--- src/rtl/ws2812_pkg.sv ---
// Shared types and default timing for the WS2812 receive path.
// All cycle constants assume a 100 MHz system clock.
package ws2812_pkg;

    localparam int BITS_PER_PIXEL = 24;

    localparam int T0H  = 40;
    localparam int T1H  = 80;
    localparam int TBIT = 125;
    localparam int GAP  = 5000;

    typedef logic [BITS_PER_PIXEL-1:0] pixel_t;

    typedef enum logic [2:0] {
        ST_SYNC_WAIT = 3'd0,
        ST_IDLE      = 3'd1,
        ST_HIGH      = 3'd2,
        ST_LOW       = 3'd3,
        ST_ERR_SKIP  = 3'd4
    } rx_state_e;

endpackage

--- src/rtl/ws2812_pulse_meter.sv ---
// Synchronises the raw WS2812 line, produces registered rise/fall strobes and
// measures high/low durations with saturating counters.
module ws2812_pulse_meter #(
    parameter int MAX_HIGH_CYC = 110,
    parameter int GAP_CYC      = 5000,
    parameter int HW           = $clog2(MAX_HIGH_CYC + 2),
    parameter int LW           = $clog2(GAP_CYC + 1)
) (
    input  logic          i_clk,
    input  logic          i_rst_n,
    input  logic          i_din,
    output logic          o_rise,
    output logic          o_fall,
    output logic [HW-1:0] o_high_cnt,
    output logic          o_gap_hit
);

    localparam logic [HW-1:0] HIGH_SAT = HW'(MAX_HIGH_CYC + 1);
    localparam logic [LW-1:0] LOW_SAT  = LW'(GAP_CYC);

    logic [1:0]    r_sync;
    logic          r_level;
    logic          r_rise;
    logic          r_fall;
    logic [HW-1:0] r_high_cnt;
    logic [LW-1:0] r_low_cnt;
    logic          w_rise;
    logic          w_fall;

    assign w_rise = r_sync[1] & ~r_level;
    assign w_fall = ~r_sync[1] & r_level;

    // Synchroniser, edge register and saturating pulse-width counters
    always_ff @(posedge i_clk or negedge i_rst_n) begin
        if (!i_rst_n) begin
            r_sync     <= 2'b00;
            r_level    <= 1'b0;
            r_rise     <= 1'b0;
            r_fall     <= 1'b0;
            r_high_cnt <= '0;
            r_low_cnt  <= '0;
        end else begin
            r_sync  <= {r_sync[0], i_din};
            r_level <= r_sync[1];
            r_rise  <= w_rise;
            r_fall  <= w_fall;
            if (w_rise) begin
                r_high_cnt <= HW'(1);
            end else if (r_sync[1] && (r_high_cnt != HIGH_SAT)) begin
                r_high_cnt <= r_high_cnt + HW'(1);
            end
            // Reset time counts as line-low so the initial gap can be seen
            if (w_rise) begin
                r_low_cnt <= '0;
            end else if (w_fall) begin
                r_low_cnt <= LW'(1);
            end else if (!r_sync[1] && (r_low_cnt != LOW_SAT)) begin
                r_low_cnt <= r_low_cnt + LW'(1);
            end
        end
    end

    assign o_rise     = r_rise;
    assign o_fall     = r_fall;
    assign o_high_cnt = r_high_cnt;
    assign o_gap_hit  = (r_low_cnt == LOW_SAT);

endmodule

--- src/rtl/ws2812_rx_decoder.sv ---
// WS2812 stream decoder: rebuilds GRB pixel words with their strip index and flags the latch gap.
// Define WS2812_RX_STATS_EN to enable the frame_count statistics counter.
module ws2812_rx_decoder #(
    parameter int CLK_HZ         = 100_000_000,
    parameter int BITS_PER_PIXEL = ws2812_pkg::BITS_PER_PIXEL,
    parameter int PX_NUM         = 52,
    parameter int PX_COUNT_WIDTH = 6,
    parameter int MIN_HIGH_CYC   = 15,
    parameter int BIT_THRESH_CYC = 60,
    parameter int MAX_HIGH_CYC   = 110,
    parameter int GAP_CYC        = 5000
) (
    input  logic                      clk,
    input  logic                      reset,
    input  logic                      din,
    output logic [BITS_PER_PIXEL-1:0] pixel_data,
    output logic [PX_COUNT_WIDTH-1:0] pixel_idx,
    output logic                      pixel_valid,
    output logic                      frame_done,
    output logic                      bit_err,
    output logic                      overflow,
    output logic [15:0]               frame_count
);
    import ws2812_pkg::*;

    localparam int HW = $clog2(MAX_HIGH_CYC + 2);
    localparam int BW = $clog2(BITS_PER_PIXEL + 1);
    localparam logic [HW-1:0] MIN_H    = HW'(MIN_HIGH_CYC);
    localparam logic [HW-1:0] THR_H    = HW'(BIT_THRESH_CYC);
    localparam logic [HW-1:0] MAX_H    = HW'(MAX_HIGH_CYC);
    localparam logic [BW-1:0] LAST_BIT = BW'(BITS_PER_PIXEL - 1);
    localparam logic [PX_COUNT_WIDTH-1:0] PX_LIMIT = PX_COUNT_WIDTH'(PX_NUM);

    rx_state_e                 r_state;
    logic [BITS_PER_PIXEL-1:0] r_shift;
    logic [BW-1:0]             r_bit_cnt;
    logic [PX_COUNT_WIDTH-1:0] r_idx;
    logic [BITS_PER_PIXEL-1:0] r_pixel_data;
    logic [PX_COUNT_WIDTH-1:0] r_pixel_idx;
    logic                      r_pixel_valid;
    logic                      r_frame_done;
    logic                      r_bit_err;
    logic                      r_overflow;

    logic                      w_rise;
    logic                      w_fall;
    logic                      w_gap_hit;
    logic [HW-1:0]             w_high_cnt;
    logic                      w_bit;
    logic                      w_bad_pulse;
    logic [BITS_PER_PIXEL-1:0] w_word;

    ws2812_pulse_meter #(
        .MAX_HIGH_CYC (MAX_HIGH_CYC),
        .GAP_CYC      (GAP_CYC)
    ) u_meter (
        .i_clk      (clk),
        .i_rst_n    (reset),
        .i_din      (din),
        .o_rise     (w_rise),
        .o_fall     (w_fall),
        .o_high_cnt (w_high_cnt),
        .o_gap_hit  (w_gap_hit)
    );

    assign w_bit       = (w_high_cnt >= THR_H);
    assign w_bad_pulse = (w_high_cnt < MIN_H) || (w_high_cnt > MAX_H);
    assign w_word      = {r_shift[BITS_PER_PIXEL-2:0], w_bit};

    // Frame/bit state machine with registered strobes and sticky error flags
    always_ff @(posedge clk or negedge reset) begin
        if (!reset) begin
            r_state       <= ST_SYNC_WAIT;
            r_shift       <= '0;
            r_bit_cnt     <= '0;
            r_idx         <= '0;
            r_pixel_data  <= '0;
            r_pixel_idx   <= '0;
            r_pixel_valid <= 1'b0;
            r_frame_done  <= 1'b0;
            r_bit_err     <= 1'b0;
            r_overflow    <= 1'b0;
        end else begin
            r_pixel_valid <= 1'b0;
            r_frame_done  <= 1'b0;
            // Errors stay visible alongside the frame_done strobe, then clear
            if (r_frame_done) begin
                r_bit_err  <= 1'b0;
                r_overflow <= 1'b0;
            end
            case (r_state)
                ST_SYNC_WAIT: begin
                    if (w_gap_hit) begin
                        r_state   <= ST_IDLE;
                        r_idx     <= '0;
                        r_bit_cnt <= '0;
                    end
                end
                ST_IDLE: begin
                    if (w_rise) begin
                        r_state <= ST_HIGH;
                    end
                end
                ST_HIGH: begin
                    if (w_fall) begin
                        if (w_bad_pulse) begin
                            r_bit_err <= 1'b1;
                            r_bit_cnt <= '0;
                            r_state   <= ST_ERR_SKIP;
                        end else begin
                            r_state <= ST_LOW;
                            if (r_bit_cnt == LAST_BIT) begin
                                r_bit_cnt <= '0;
                                if (r_idx == PX_LIMIT) begin
                                    r_overflow <= 1'b1;
                                end else begin
                                    r_pixel_valid <= 1'b1;
                                    r_pixel_data  <= w_word;
                                    r_pixel_idx   <= r_idx;
                                    r_idx         <= r_idx + PX_COUNT_WIDTH'(1);
                                end
                            end else begin
                                r_bit_cnt <= r_bit_cnt + BW'(1);
                                r_shift   <= w_word;
                            end
                        end
                    end
                end
                ST_LOW: begin
                    if (w_rise) begin
                        r_state <= ST_HIGH;
                    end else if (w_gap_hit) begin
                        r_frame_done <= 1'b1;
                        r_idx        <= '0;
                        r_bit_cnt    <= '0;
                        if (r_bit_cnt != '0) begin
                            r_bit_err <= 1'b1;
                        end
                        r_state <= ST_IDLE;
                    end
                end
                ST_ERR_SKIP: begin
                    if (w_gap_hit) begin
                        r_frame_done <= 1'b1;
                        r_idx        <= '0;
                        r_bit_cnt    <= '0;
                        r_state      <= ST_IDLE;
                    end
                end
                default: begin
                    r_state <= ST_SYNC_WAIT;
                end
            endcase
        end
    end

    assign pixel_data  = r_pixel_data;
    assign pixel_idx   = r_pixel_idx;
    assign pixel_valid = r_pixel_valid;
    assign frame_done  = r_frame_done;
    assign bit_err     = r_bit_err;
    assign overflow    = r_overflow;

`ifdef WS2812_RX_STATS_EN
    logic [15:0] r_frame_count;

    // Completed-frame counter, wraps naturally at 2^16
    always_ff @(posedge clk or negedge reset) begin
        if (!reset) begin
            r_frame_count <= 16'd0;
        end else if (r_frame_done) begin
            r_frame_count <= r_frame_count + 16'd1;
        end
    end

    assign frame_count = r_frame_count;
`else
    assign frame_count = 16'd0;
`endif

endmodule

--- config.mk ---
export PLATFORM = asap7
export DESIGN_NAME = ws2812_rx_decoder
export DESIGN_NICKNAME = d
export VERILOG_FILES = /design/src/rtl/ws2812_pkg.sv /design/src/rtl/ws2812_pulse_meter.sv /design/src/rtl/ws2812_rx_decoder.sv
export SDC_FILE = /design/constraint.sdc
export NUM_CORES = 1
export LEC_CHECK = 0
export BUFFER_PORTS_ARGS = -buffer_cell BUFx3_ASAP7_75t_R
export CAP_MARGIN = 0
export CORE_ASPECT_RATIO = 0.75
export CORE_MARGIN = 1.5
export CORE_UTILIZATION = 55
export CORNER = TC
export CTS_BUF_LIST = BUFx8_ASAP7_75t_R
export DETAILED_ROUTE_END_ITERATION = 10
export HOLD_SLACK_MARGIN = 8.0
export PLACE_DENSITY = 0.8
export SYNTH_ARGS = -nofsm -noshare
export SYNTH_HDL_FRONTEND = slang
export SYNTH_HIERARCHICAL = 1
export SYNTH_MINIMUM_KEEP_SIZE = 0
export SYNTH_SLANG_ARGS = --single-unit
--- constraint.sdc ---
# times in ps, capacitances in fF
create_clock -name clk -period 370 [get_ports clk]
set_clock_uncertainty 15 [all_clocks]
set_input_delay 74 -clock clk [delete_from_list [all_inputs] [get_ports clk]]
set_output_delay 74 -clock clk [all_outputs]
set_load 0.5 [all_outputs]
==> qor.yml, run 1 <==
yosys:
  synth_area_leaders: "DFFASRHQNx1, AOI21x1, AND4x1"
  ys_ff_latch: 96
  yosysMostFrequentCell: "DFFASRHQNx1"
  yosysTopAreaCellShare_pct: 50.5
  synth.avg_cell_area_um2: 0.148
  synthTopCellsByCount: "DFFASRHQNx1, INVx1, AOI21x1, AND3x1, AND4x1"
  yosysSeqAreaShare_pct: 50.5
  synthArstFlopShare_pct: 100
  synthesis.instances: 486
  yosysWarnings: 33
  yosysTopAreaCell: "DFFASRHQNx1"
  netlist_area_um2: 72.1
  ys_types: 36
  synth_flop_cell: "DFFASRHQNx1"
timing:
  setup_viol: 0
  fin_crit_sh_pct: 96.1
  hold_viol: 0
  rsz0062_at_grt: "no"
  slew_viol_final: 0
  tightest_slew_ps: 123
  slew_headroom_pct: 61.6
  tns_ps: 0
  max_freq_mhz: 2810
  period_needed_ps: 356
finish:
  fin_area_um2: 83.8
  syn_to_final_growth_pct: 16.3
  drive_gt1_share_pct: 20.3
  fin_nets: 624
  antenna_cells: 0
floorplan:
  core_area_um2: 128
  die_w_um: 16.2
  initial_core_util_pct: 56.3
  die-area_um2: 209
  die_h_um: 12.9
  num_rows: 36
  io_pins: 53
power:
  vdd_drop_max_uv: 2640
  p_per_area_mw_per_mm2: 5230
  leakage_uw: 0.0650
global_route:
  overflow: 0
  m3_usage_pct: 14.9
  top_usage_layer: "M2"
  grt_use_total_pct: 7.58
  use_m2_pct: 18.1
  grt_pass1_vias: 4480
  grt_pass1_wl_um: 2120
  grt_max_degree: 69
  use_m4_pct: 2.54
routing:
  final_antenna_net_count: 0
  vias_per_cell: 7.00
  drtIter0Drc: 187
  drc: 0
  first_pass_iters: 4
  drt-total-wl_um: 1260
  wl_per_cell_um: 1.80
  vias: 4887
hold_path:
  hp-class: "input port to asynchronous set/reset pin"
cts:
  cts_buffer_depth: 2
  cts_root_buffer: "BUFx8"
  clock_latency_ps: 57
  cts_made_buffers: 9
  clkSlewWorstSetupHoldPaths_ps: 21
  cts_tree: "done"
  h-tree-depth: 3
  cts.sinks: 96
job:
  drv_cap: 0
worst_setup_path:
  crit_type: "flip-flop to flip-flop"
  critical_path_required_ps: 392
  critical_path.endpoint_type: "flip-flop"
  arrival_ps: 377
  critPathLaunchType: "flip-flop"
  worst-path-max-fanout: 15
status:
  outcome: "finished clean"
placed_design:
  portBuffers: 36
  hpwl_um: 911
  placed_area_um2: 80.8
  place.gp.congestion: 0.536
[stage by stage]
step	utilization, %	instances	total power [uW]	worst slack [ps]	hold WS, ps
final	65.4	698	439	14.3	6.86
after global routing	65.4	698	452	8.42	9.56
after CTS	65.4	698	439	18.3	9.30
after detailed placement	63.1	681	225	16.4	32.2
after global placement	63.1	681	224	21.6	32.1
after floorplan	-	595	218	1.17	31.6
[critical path: stages, from the launching register on]
cell and delay (ps):
DFFASRHQNx1 66, NOR2x1 13, AND5x1 43, AND5x2 45, AND4x2 45, NOR3x2 15
OR3x2 42, BUFx6f 28, AOI21x1 18
[kinds of logic (layout without fill, tap and decap cells)]
family	count (synthesis)	count (layout)	share of synthesized area, %
other	3	112	0.182
buffers and inverters	114	145	9.63
flip-flops	96	96	50.5
AO/OA/AOI/OAI	103	103	15.9
XOR/XNOR	7	7	1.56
AND/OR/NAND/NOR	163	163	22.2
[path summary, 6_finish.rpt]
kind | from | endpoint | slack (ps) | cells after the start
setup / recovery | u_meter/r_low_cnt[9] | pixel_data[9] | 14 | 8
hold / removal | reset | pixel_data[7] | 7 | 1
setup reg to reg | u_meter/r_low_cnt[9] | pixel_data[9] | 14 | 8
hold reg to reg | u_meter/r_sync[0] | u_meter/r_sync[1] | 29 | 1
max in group asynchronous | reset | u_meter/r_low_cnt[9] | 228 | 2
min in group clk | din | u_meter/r_sync[0] | 18 | 2
[final cells by class]
class                   count  area [um^2]
fillers                   627         44.3
flip-flops and latches     96         36.4
multi-input cells         273         28.8
repair buffers             61         5.67
tie cells                 112         4.90
inverters                  68         3.00
well taps                  72         2.10
clock buffers               9         1.57
clock inverters             7         1.41
[where the power goes]
part / internal, uW / switching (uW)
Combinational: 10.6 / 28.6
Clock: 96.5 / 121
Sequential: 177 / 3.92
[registers in the layout, summed over array words and instances, names as in the netlist, 2 cells and up]
name / count
u_meter/r_low_cnt: 13
r_shift: 23
r_bit_cnt: 5
r_idx: 6
pixel_data: 24
r_state: 3
u_meter/o_high_cnt: 7
u_meter/r_sync: 2
pixel_idx: 6
[cells in the final DEF (no fill, tap or decap), types with 2 or more instances in the layout]
cell type,instances
NOR3x2,2
AND2x2,10
OA211x2,4
OR3x2,2
INVx1,67
OA21x2,10
INVx5,2
BUFx6f,6
OR5x1,8
OR3x1,17
OAI21x1,7
DFFASRHQNx1,96
OR2x2,8
XNOR2x2,5
AOI21x1,54
NOR2x1,9
AO21x1,21
XOR2x2,2
AND4x1,38
INVx3,2
AND5x1,7
OR4x1,8
BUFx3,54
AND3x1,39
BUFx8,9
OAI22x1,4
TIEHIx1,96
TIELOx1,16
NAND2x1,10
CKINVDCx6p67,3
[layer usage]
| layer | vias up | wire (um) | part of all wire, % |
|---|---|---|---|
| M1 | 1822 | - | - |
| M2 | 2709 | 479 | 38 |
| M3 | 316 | 618 | 49 |
| M4 | 40 | 131 | 10 |
| M5 | 0 | 28 | 2.2 |
| M6 | 0 | 0 | 0 |
| M7 | - | 0 | 0 |
[timing repair]
| item | 4_1_cts | 5_1_grt |
|---|---|---|
| hold buffers | 1 | 0 |
| gates resized for setup | 0 | 0 |
| endpoints found under the hold margin | 1 | 0 |
| setup buffers | 0 | 0 |
(Power assumes the default switching activity.)
==> inputs of run 2 (changes only) <==
ABC_AREA = 1   (was unset)
CORE_UTILIZATION = 56   (was 55)
PLACE_DENSITY = 0.81   (was 0.8)
==> run 2 against run 1 <==
Net effect: die area up 22%; critical path type unchanged; total power increased by 2.9%; critical path depth down 1; final cell count is 26% higher; synthesized cell count is 33% higher; combinational power increased by 42%; global-route usage grew 0.12 points; worst hold slack better by 12 ps; maximum frequency up 4.4%; cell area increased by 25%; sequential share of layout area is 8.6 points lower.
==> qor.yml, run 2 <==
yosys:
  yosysTopAreaCellShare_pct: 38.8
  ys_types: 34
  yosysSeqAreaShare_pct: 38.8
  synth_area_leaders: "DFFASRHQNx1, OAI21x1, NAND3x1"
  synthTopCellsByCount: "INVx1, DFFASRHQNx1, OAI21x1, NAND3x1, NAND2x2"
  yosysTopAreaCell: "DFFASRHQNx1"
  synthesis.instances: 648
  yosysWarnings: 33
  ys_ff_latch: 96
  yosysMostFrequentCell: "INVx1"
  synth_flop_cell: "DFFASRHQNx1"
  synthArstFlopShare_pct: 100
  netlist_area_um2: 93.7
  synth.avg_cell_area_um2: 0.145
worst_setup_path:
  r2r_end: "pixel_data[22]"
  reg2regPathDepth: 7
  critPathTopFamily: "simple AND/OR/NAND/NOR gates"
  critical_path.endpoint_type: "flip-flop"
  critPathLaunchType: "flip-flop"
  crit_type: "flip-flop to flip-flop"
  path_buf_inv: 2
  arrival_ps: 375
  worst-path-max-fanout: 30
  crit_chain: "INVx1 -> NOR2x1 -> NAND3x2 -> NOR2x2 -> BUFx3 -> NAND3x1 -> NAND2x2"
  crit_path_top_delay_cell: "DFFASRHQNx1"
  regToRegStartpoint: "r_bit_cnt[3]"
  critical_path_required_ps: 404
  rrSetupSlack_ps: 29
  slowest_delay_ps: 75
  cp.depth: 7
finish:
  antenna_cells: 0
  final_util_pct: 63.4
  fin_nets: 794
  layout_common_cells: "INVx1, DFFASRHQNx1, TIEHIx1"
  final_common_cell: "INVx1"
  drive_gt1_share_pct: 24.1
  largest_reg_flops: 24
  syn_to_final_growth_pct: 11.6
floorplan:
  io_pins: 53
  num_rows: 41
  die_h_um: 14.2
  die_w_um: 17.9
  core_area_um2: 165
  initial_core_util_pct: 56.8
  die-area_um2: 255
cts:
  clkSlewWorstSetupHoldPaths_ps: 19
  h-tree-depth: 3
  cts_made_buffers: 9
  cts.sinks: 96
  clock_latency_ps: 56
  cts_root_buffer: "BUFx8"
  cts_buffer_depth: 2
  post_cts_resized: 0
  cts_tree: "done"
power:
  internal_power_uw: 301
  pwr-share-comb_pct: 12.3
  p_per_area_mw_per_mm2: 4320
  leakage_uw: 0.0817
  p_sw_uw: 150
  pwr-share-seq_pct: 40.4
  vdd_drop_max_uv: 2320
  p_clk_share_pct: 47.2
  switching_share_pct: 33.2
timing:
  max_freq_mhz: 2930
  rsz0062_at_grt: "no"
  setup_viol: 0
  period_needed_ps: 341
  hold_viol: 0
  slew_headroom_pct: 46.2
  tns_ps: 0
  slew_viol_final: 0
  tightest_slew_ps: 172
  fin_crit_sh_pct: 92.1
routing:
  wl_per_cell_um: 1.73
  first_pass_iters: 4
  vias_per_cell: 6.58
  drtIter0Drc: 70
  vias: 5775
  drc: 0
  final_antenna_net_count: 0
  drt-total-wl_um: 1520
placed_design:
  portBuffers: 36
  hpwl_um: 1170
  place.gp.congestion: 0.547
global_route:
  grt_pass1_wl_um: 2600
  grt_use_total_pct: 7.71
  grt_pass1_vias: 5421
  grt_max_degree: 49
  overflow: 0
hold_path:
  holdPathEnd: "u_meter/r_sync[0]"
  min_path_cells: 2
  hold_start: "din"
  hp-class: "input port to flip-flop"
job:
  drv_cap: 0
status:
  outcome: "finished clean"
-- run 2: per-layer routing --
| layer | wire length (um) | GRT usage [%] | up-vias |
|---|---|---|---|
| M6 | 0 | 0 | 0 |
| M5 | 25 | 1.28 | 0 |
| M1 | - | - | 2204 |
| M2 | 568 | 17.5 | 3248 |
| M4 | 130 | 2.78 | 43 |
| M3 | 792 | 16.0 | 280 |
| M7 | 0 | 0 | - |
-- run 2: cells by family after synthesis --
kind of cell | count (synthesis) | share of synthesized area (%)
buffers and inverters | 151 | 10.5
AOI/OAI and AO/OA | 139 | 16.7
other | 3 | 0.140
and+or+nand+nor | 257 | 33.4
DFF | 96 | 38.8
xor gates and xnor gates | 2 | 0.342
-- run 2: through the flow --
step | area [um^2] | hold slack (ps) | instances | worst slack (ps) | power, uW
global placement | 102 | 33.0 | 861 | 38.2 | 241
floorplan | 98.4 | 31.6 | 757 | 29.8 | 232
detailed placement | 102 | 32.9 | 861 | 30.0 | 242
global route | 105 | 16.4 | 878 | 20.8 | 468
CTS | 105 | 17.6 | 878 | 32.5 | 455
finish | 105 | 18.6 | 878 | 29.2 | 451
-- run 2: worst max-delay path by stage --
stage                                      from        endpoint  slack [ps]
after floorplan            u_meter/r_low_cnt[3]        r_idx[5]          30
after global routing      u_meter/r_low_cnt[12]        r_idx[5]          21
after global placement    u_meter/r_low_cnt[12]        r_idx[5]          38
after CTS                 u_meter/r_low_cnt[12]        r_idx[5]          33
final                              r_bit_cnt[3]  pixel_data[22]          29
after detailed placement  u_meter/r_low_cnt[12]        r_idx[5]          30
-- run 2: repair_timing --
item / 4_1_cts / 5_1_grt
endpoints found under the hold margin: 1 / 0
setup buffers: 0 / 0
hold buffers: 1 / 0
-- run 2: area by class of cell --
| class | instances | area [um^2] |
|---|---|---|
| clock buffers | 11 | 1.92 |
| clock inverters | 5 | 0.379 |
| fillers | 839 | 60.4 |
| inverters | 107 | 4.90 |
| multi-input cells | 398 | 47.3 |
| flip-flops and latches | 96 | 36.4 |
| well taps | 82 | 2.39 |
| tie cells | 112 | 4.90 |
| repair buffers | 67 | 6.37 |
-- run 2: power by group through the flow --
stage	clock (uW)	sequential, uW	combinational, uW
floorplan	0	189	43.3
global placement	0	187	54.1
detailed placement	0	187	55.0
CTS	217	183	55.2
global route	226	183	59.6
finish	213	182	55.7
==> inputs of run 3 (changes only) <==
CORE_UTILIZATION = 55   (was 56)
CTS_BUF_LIST = unset   (was BUFx8_ASAP7_75t_R)
PLACE_DENSITY = unset   (was 0.81)
PLACE_DENSITY_LB_ADDON = 0.3   (was unset)
==> run 3 against run 2 <==
Net effect: maximum frequency decreased by 1.2%; register-to-register slack got worse by 4 ps; worst hold slack improved by 0.83 ps; largest power group unchanged; count of clock-buffer cells in the layout increased by 1; critical path depth increased by 2; wire length decreased by 0.59%; via count decreased by 1.6%; non-clock buffer count decreased by 6; clock power decreased by 12%; first-iteration DRC count increased by 130%.
==> qor.yml, run 3 (same netlist as run 2, synthesis figures left out) <==
finish:
  fill_cells: 844
  drive_gt1_share_pct: 23.7
  register_area_um2: 36.4
  final_common_cell: "INVx1"
  largest_reg_flops: 24
  stdcell_count: 872
  syn_to_final_growth_pct: 10.6
  fin_nets: 788
  antenna_cells: 0
  multi_input_comb_area_um2: 47.3
  layout_common_cells: "INVx1, DFFASRHQNx1, TIEHIx1"
placed_design:
  hpwl_um: 1120
  place.gp.congestion: 0.528
  pre_cts_ws_ps: 25.6
  portBuffers: 36
  placed_cells: 854
power:
  p_sw_uw: 151
  internal_power_uw: 273
  p_per_area_mw_per_mm2: 4100
  p_clk_share_pct: 44.4
  leakage_uw: 0.0792
  vdd_drop_max_uv: 2480
  switching_share_pct: 35.6
  pwr-share-comb_pct: 12.8
  pwr-share-seq_pct: 42.8
worst_setup_path:
  critical_path_required_ps: 404
  worst-path-max-fanout: 8
  critPathTopFamily: "simple AND/OR/NAND/NOR gates"
  critical_path.endpoint_type: "flip-flop"
  arrival_ps: 379
  crit_path_top_delay_cell: "DFFASRHQNx1"
  crit_type: "flip-flop to flip-flop"
  crit_chain: "INVx2 -> AND4x1 -> AND4x1 -> NAND2x1 -> AOI21x1 -> NAND2x2 -> INVx2 -> NAND2x2 -> OAI21x1"
  critPathLaunchType: "flip-flop"
  slowest_delay_ps: 78
  path_buf_inv: 2
floorplan:
  core_area_um2: 166
  initial_core_util_pct: 56.4
  die-area_um2: 258
  die_h_um: 14.3
  io_pins: 53
  die_w_um: 18.1
  num_rows: 41
timing:
  hold_viol: 0
  setup_viol: 0
  slew_headroom_pct: 47.4
  tns_ps: 0
  slew_viol_final: 0
  rsz0062_at_grt: "no"
  setup_slack_ps: 25.0
  fin_crit_sh_pct: 93.2
  period_needed_ps: 345
  tightest_slew_ps: 168
  max_freq_mhz: 2900
cts:
  cts_made_buffers: 9
  cts_tree: "done"
  clkSlewWorstSetupHoldPaths_ps: 28
  cts_buffer_depth: 2
  h-tree-depth: 3
  cts_root_buffer: "BUFx4"
  clock_latency_ps: 68
  cts.sinks: 96
  post_cts_resized: 0
global_route:
  overflow: 0
  grt_max_degree: 97
  grt_use_total_pct: 7.49
  grt_pass1_wl_um: 2610
  grt_pass1_vias: 5457
routing:
  wl_per_cell_um: 1.73
  vias_per_cell: 6.52
  drc: 0
  drtIter0Drc: 158
  first_pass_iters: 4
  final_antenna_net_count: 0
  drt-total-wl_um: 1510
  vias: 5682
hold_path:
  hp-class: "input port to asynchronous set/reset pin"
status:
  outcome: "finished clean"
job:
  drv_cap: 0
## run 3: cell types whose count changed in the layout (fill, tap and decap cells not counted), moves of 2 or more
cell,delta
INVx4,+2
BUFx4,+9
BUFx6f,-4
INVx5,-2
BUFx8,-9
BUFx3,-3
## run 3: cell type report
type	count	share of cell area, %
sequential	96	35.1
tap	82	2.31
clock inverter	4	0.591
inverter	107	4.73
timing repair buffer	61	5.40
clock buffer	12	1.42
tie	112	4.73
multi-input combinational	398	45.7
## run 3: per-layer routing
| layer | GRT usage, % | routed length, um | up-vias |
|---|---|---|---|
| M1 | - | - | 2192 |
| M2 | 17.6 | 588 | 3193 |
| M3 | 15.1 | 777 | 256 |
| M4 | 2.25 | 113 | 41 |
| M5 | 1.50 | 27 | 0 |
| M6 | 0 | 0 | 0 |
| M7 | 0 | 0 | - |
## run 3: final timing paths
kind                                       startpoint                   end  slack, ps  depth (start not counted)
worst max register to register  u_meter/r_low_cnt[12]              r_idx[5]         25                          9
min in group clk                                  din     u_meter/r_sync[0]         21                          3
worst min register to register      u_meter/r_sync[0]     u_meter/r_sync[1]         32                          1
max in group asynchronous                       reset  u_meter/r_low_cnt[8]        272                          2
worst max-delay path            u_meter/r_low_cnt[12]              r_idx[5]         25                          9
worst min-delay path                            reset         pixel_data[3]         19                          2
## run 3: power groups by stage
stage	logic (uW)	registers, uW	clock network, uW
CTS	54.1	182	191
global route	58.3	182	200
floorplan	43.3	189	0
finish	54.5	181	188
detailed placement	53.6	188	0
global placement	53.1	188	0
## run 3: stage by stage
stage / total power [uW] / cell area (um^2) / hold WS [ps] / utilization (%)
global route: 440 / 104 / 15.5 / 62.3
detailed placement: 241 / 101 / 34.0 / 61.0
floorplan: 232 / 98.4 / 31.6 / -
finish: 424 / 104 / 19.4 / 62.3
CTS: 427 / 104 / 18.8 / 62.3
global placement: 241 / 101 / 33.1 / 61.0
## run 3: timing repair
| action | 4_1_cts | 5_1_grt |
|---|---|---|
| setup buffers | 0 | 0 |
| hold endpoints to repair | 1 | 0 |
| hold buffers | 2 | 0 |
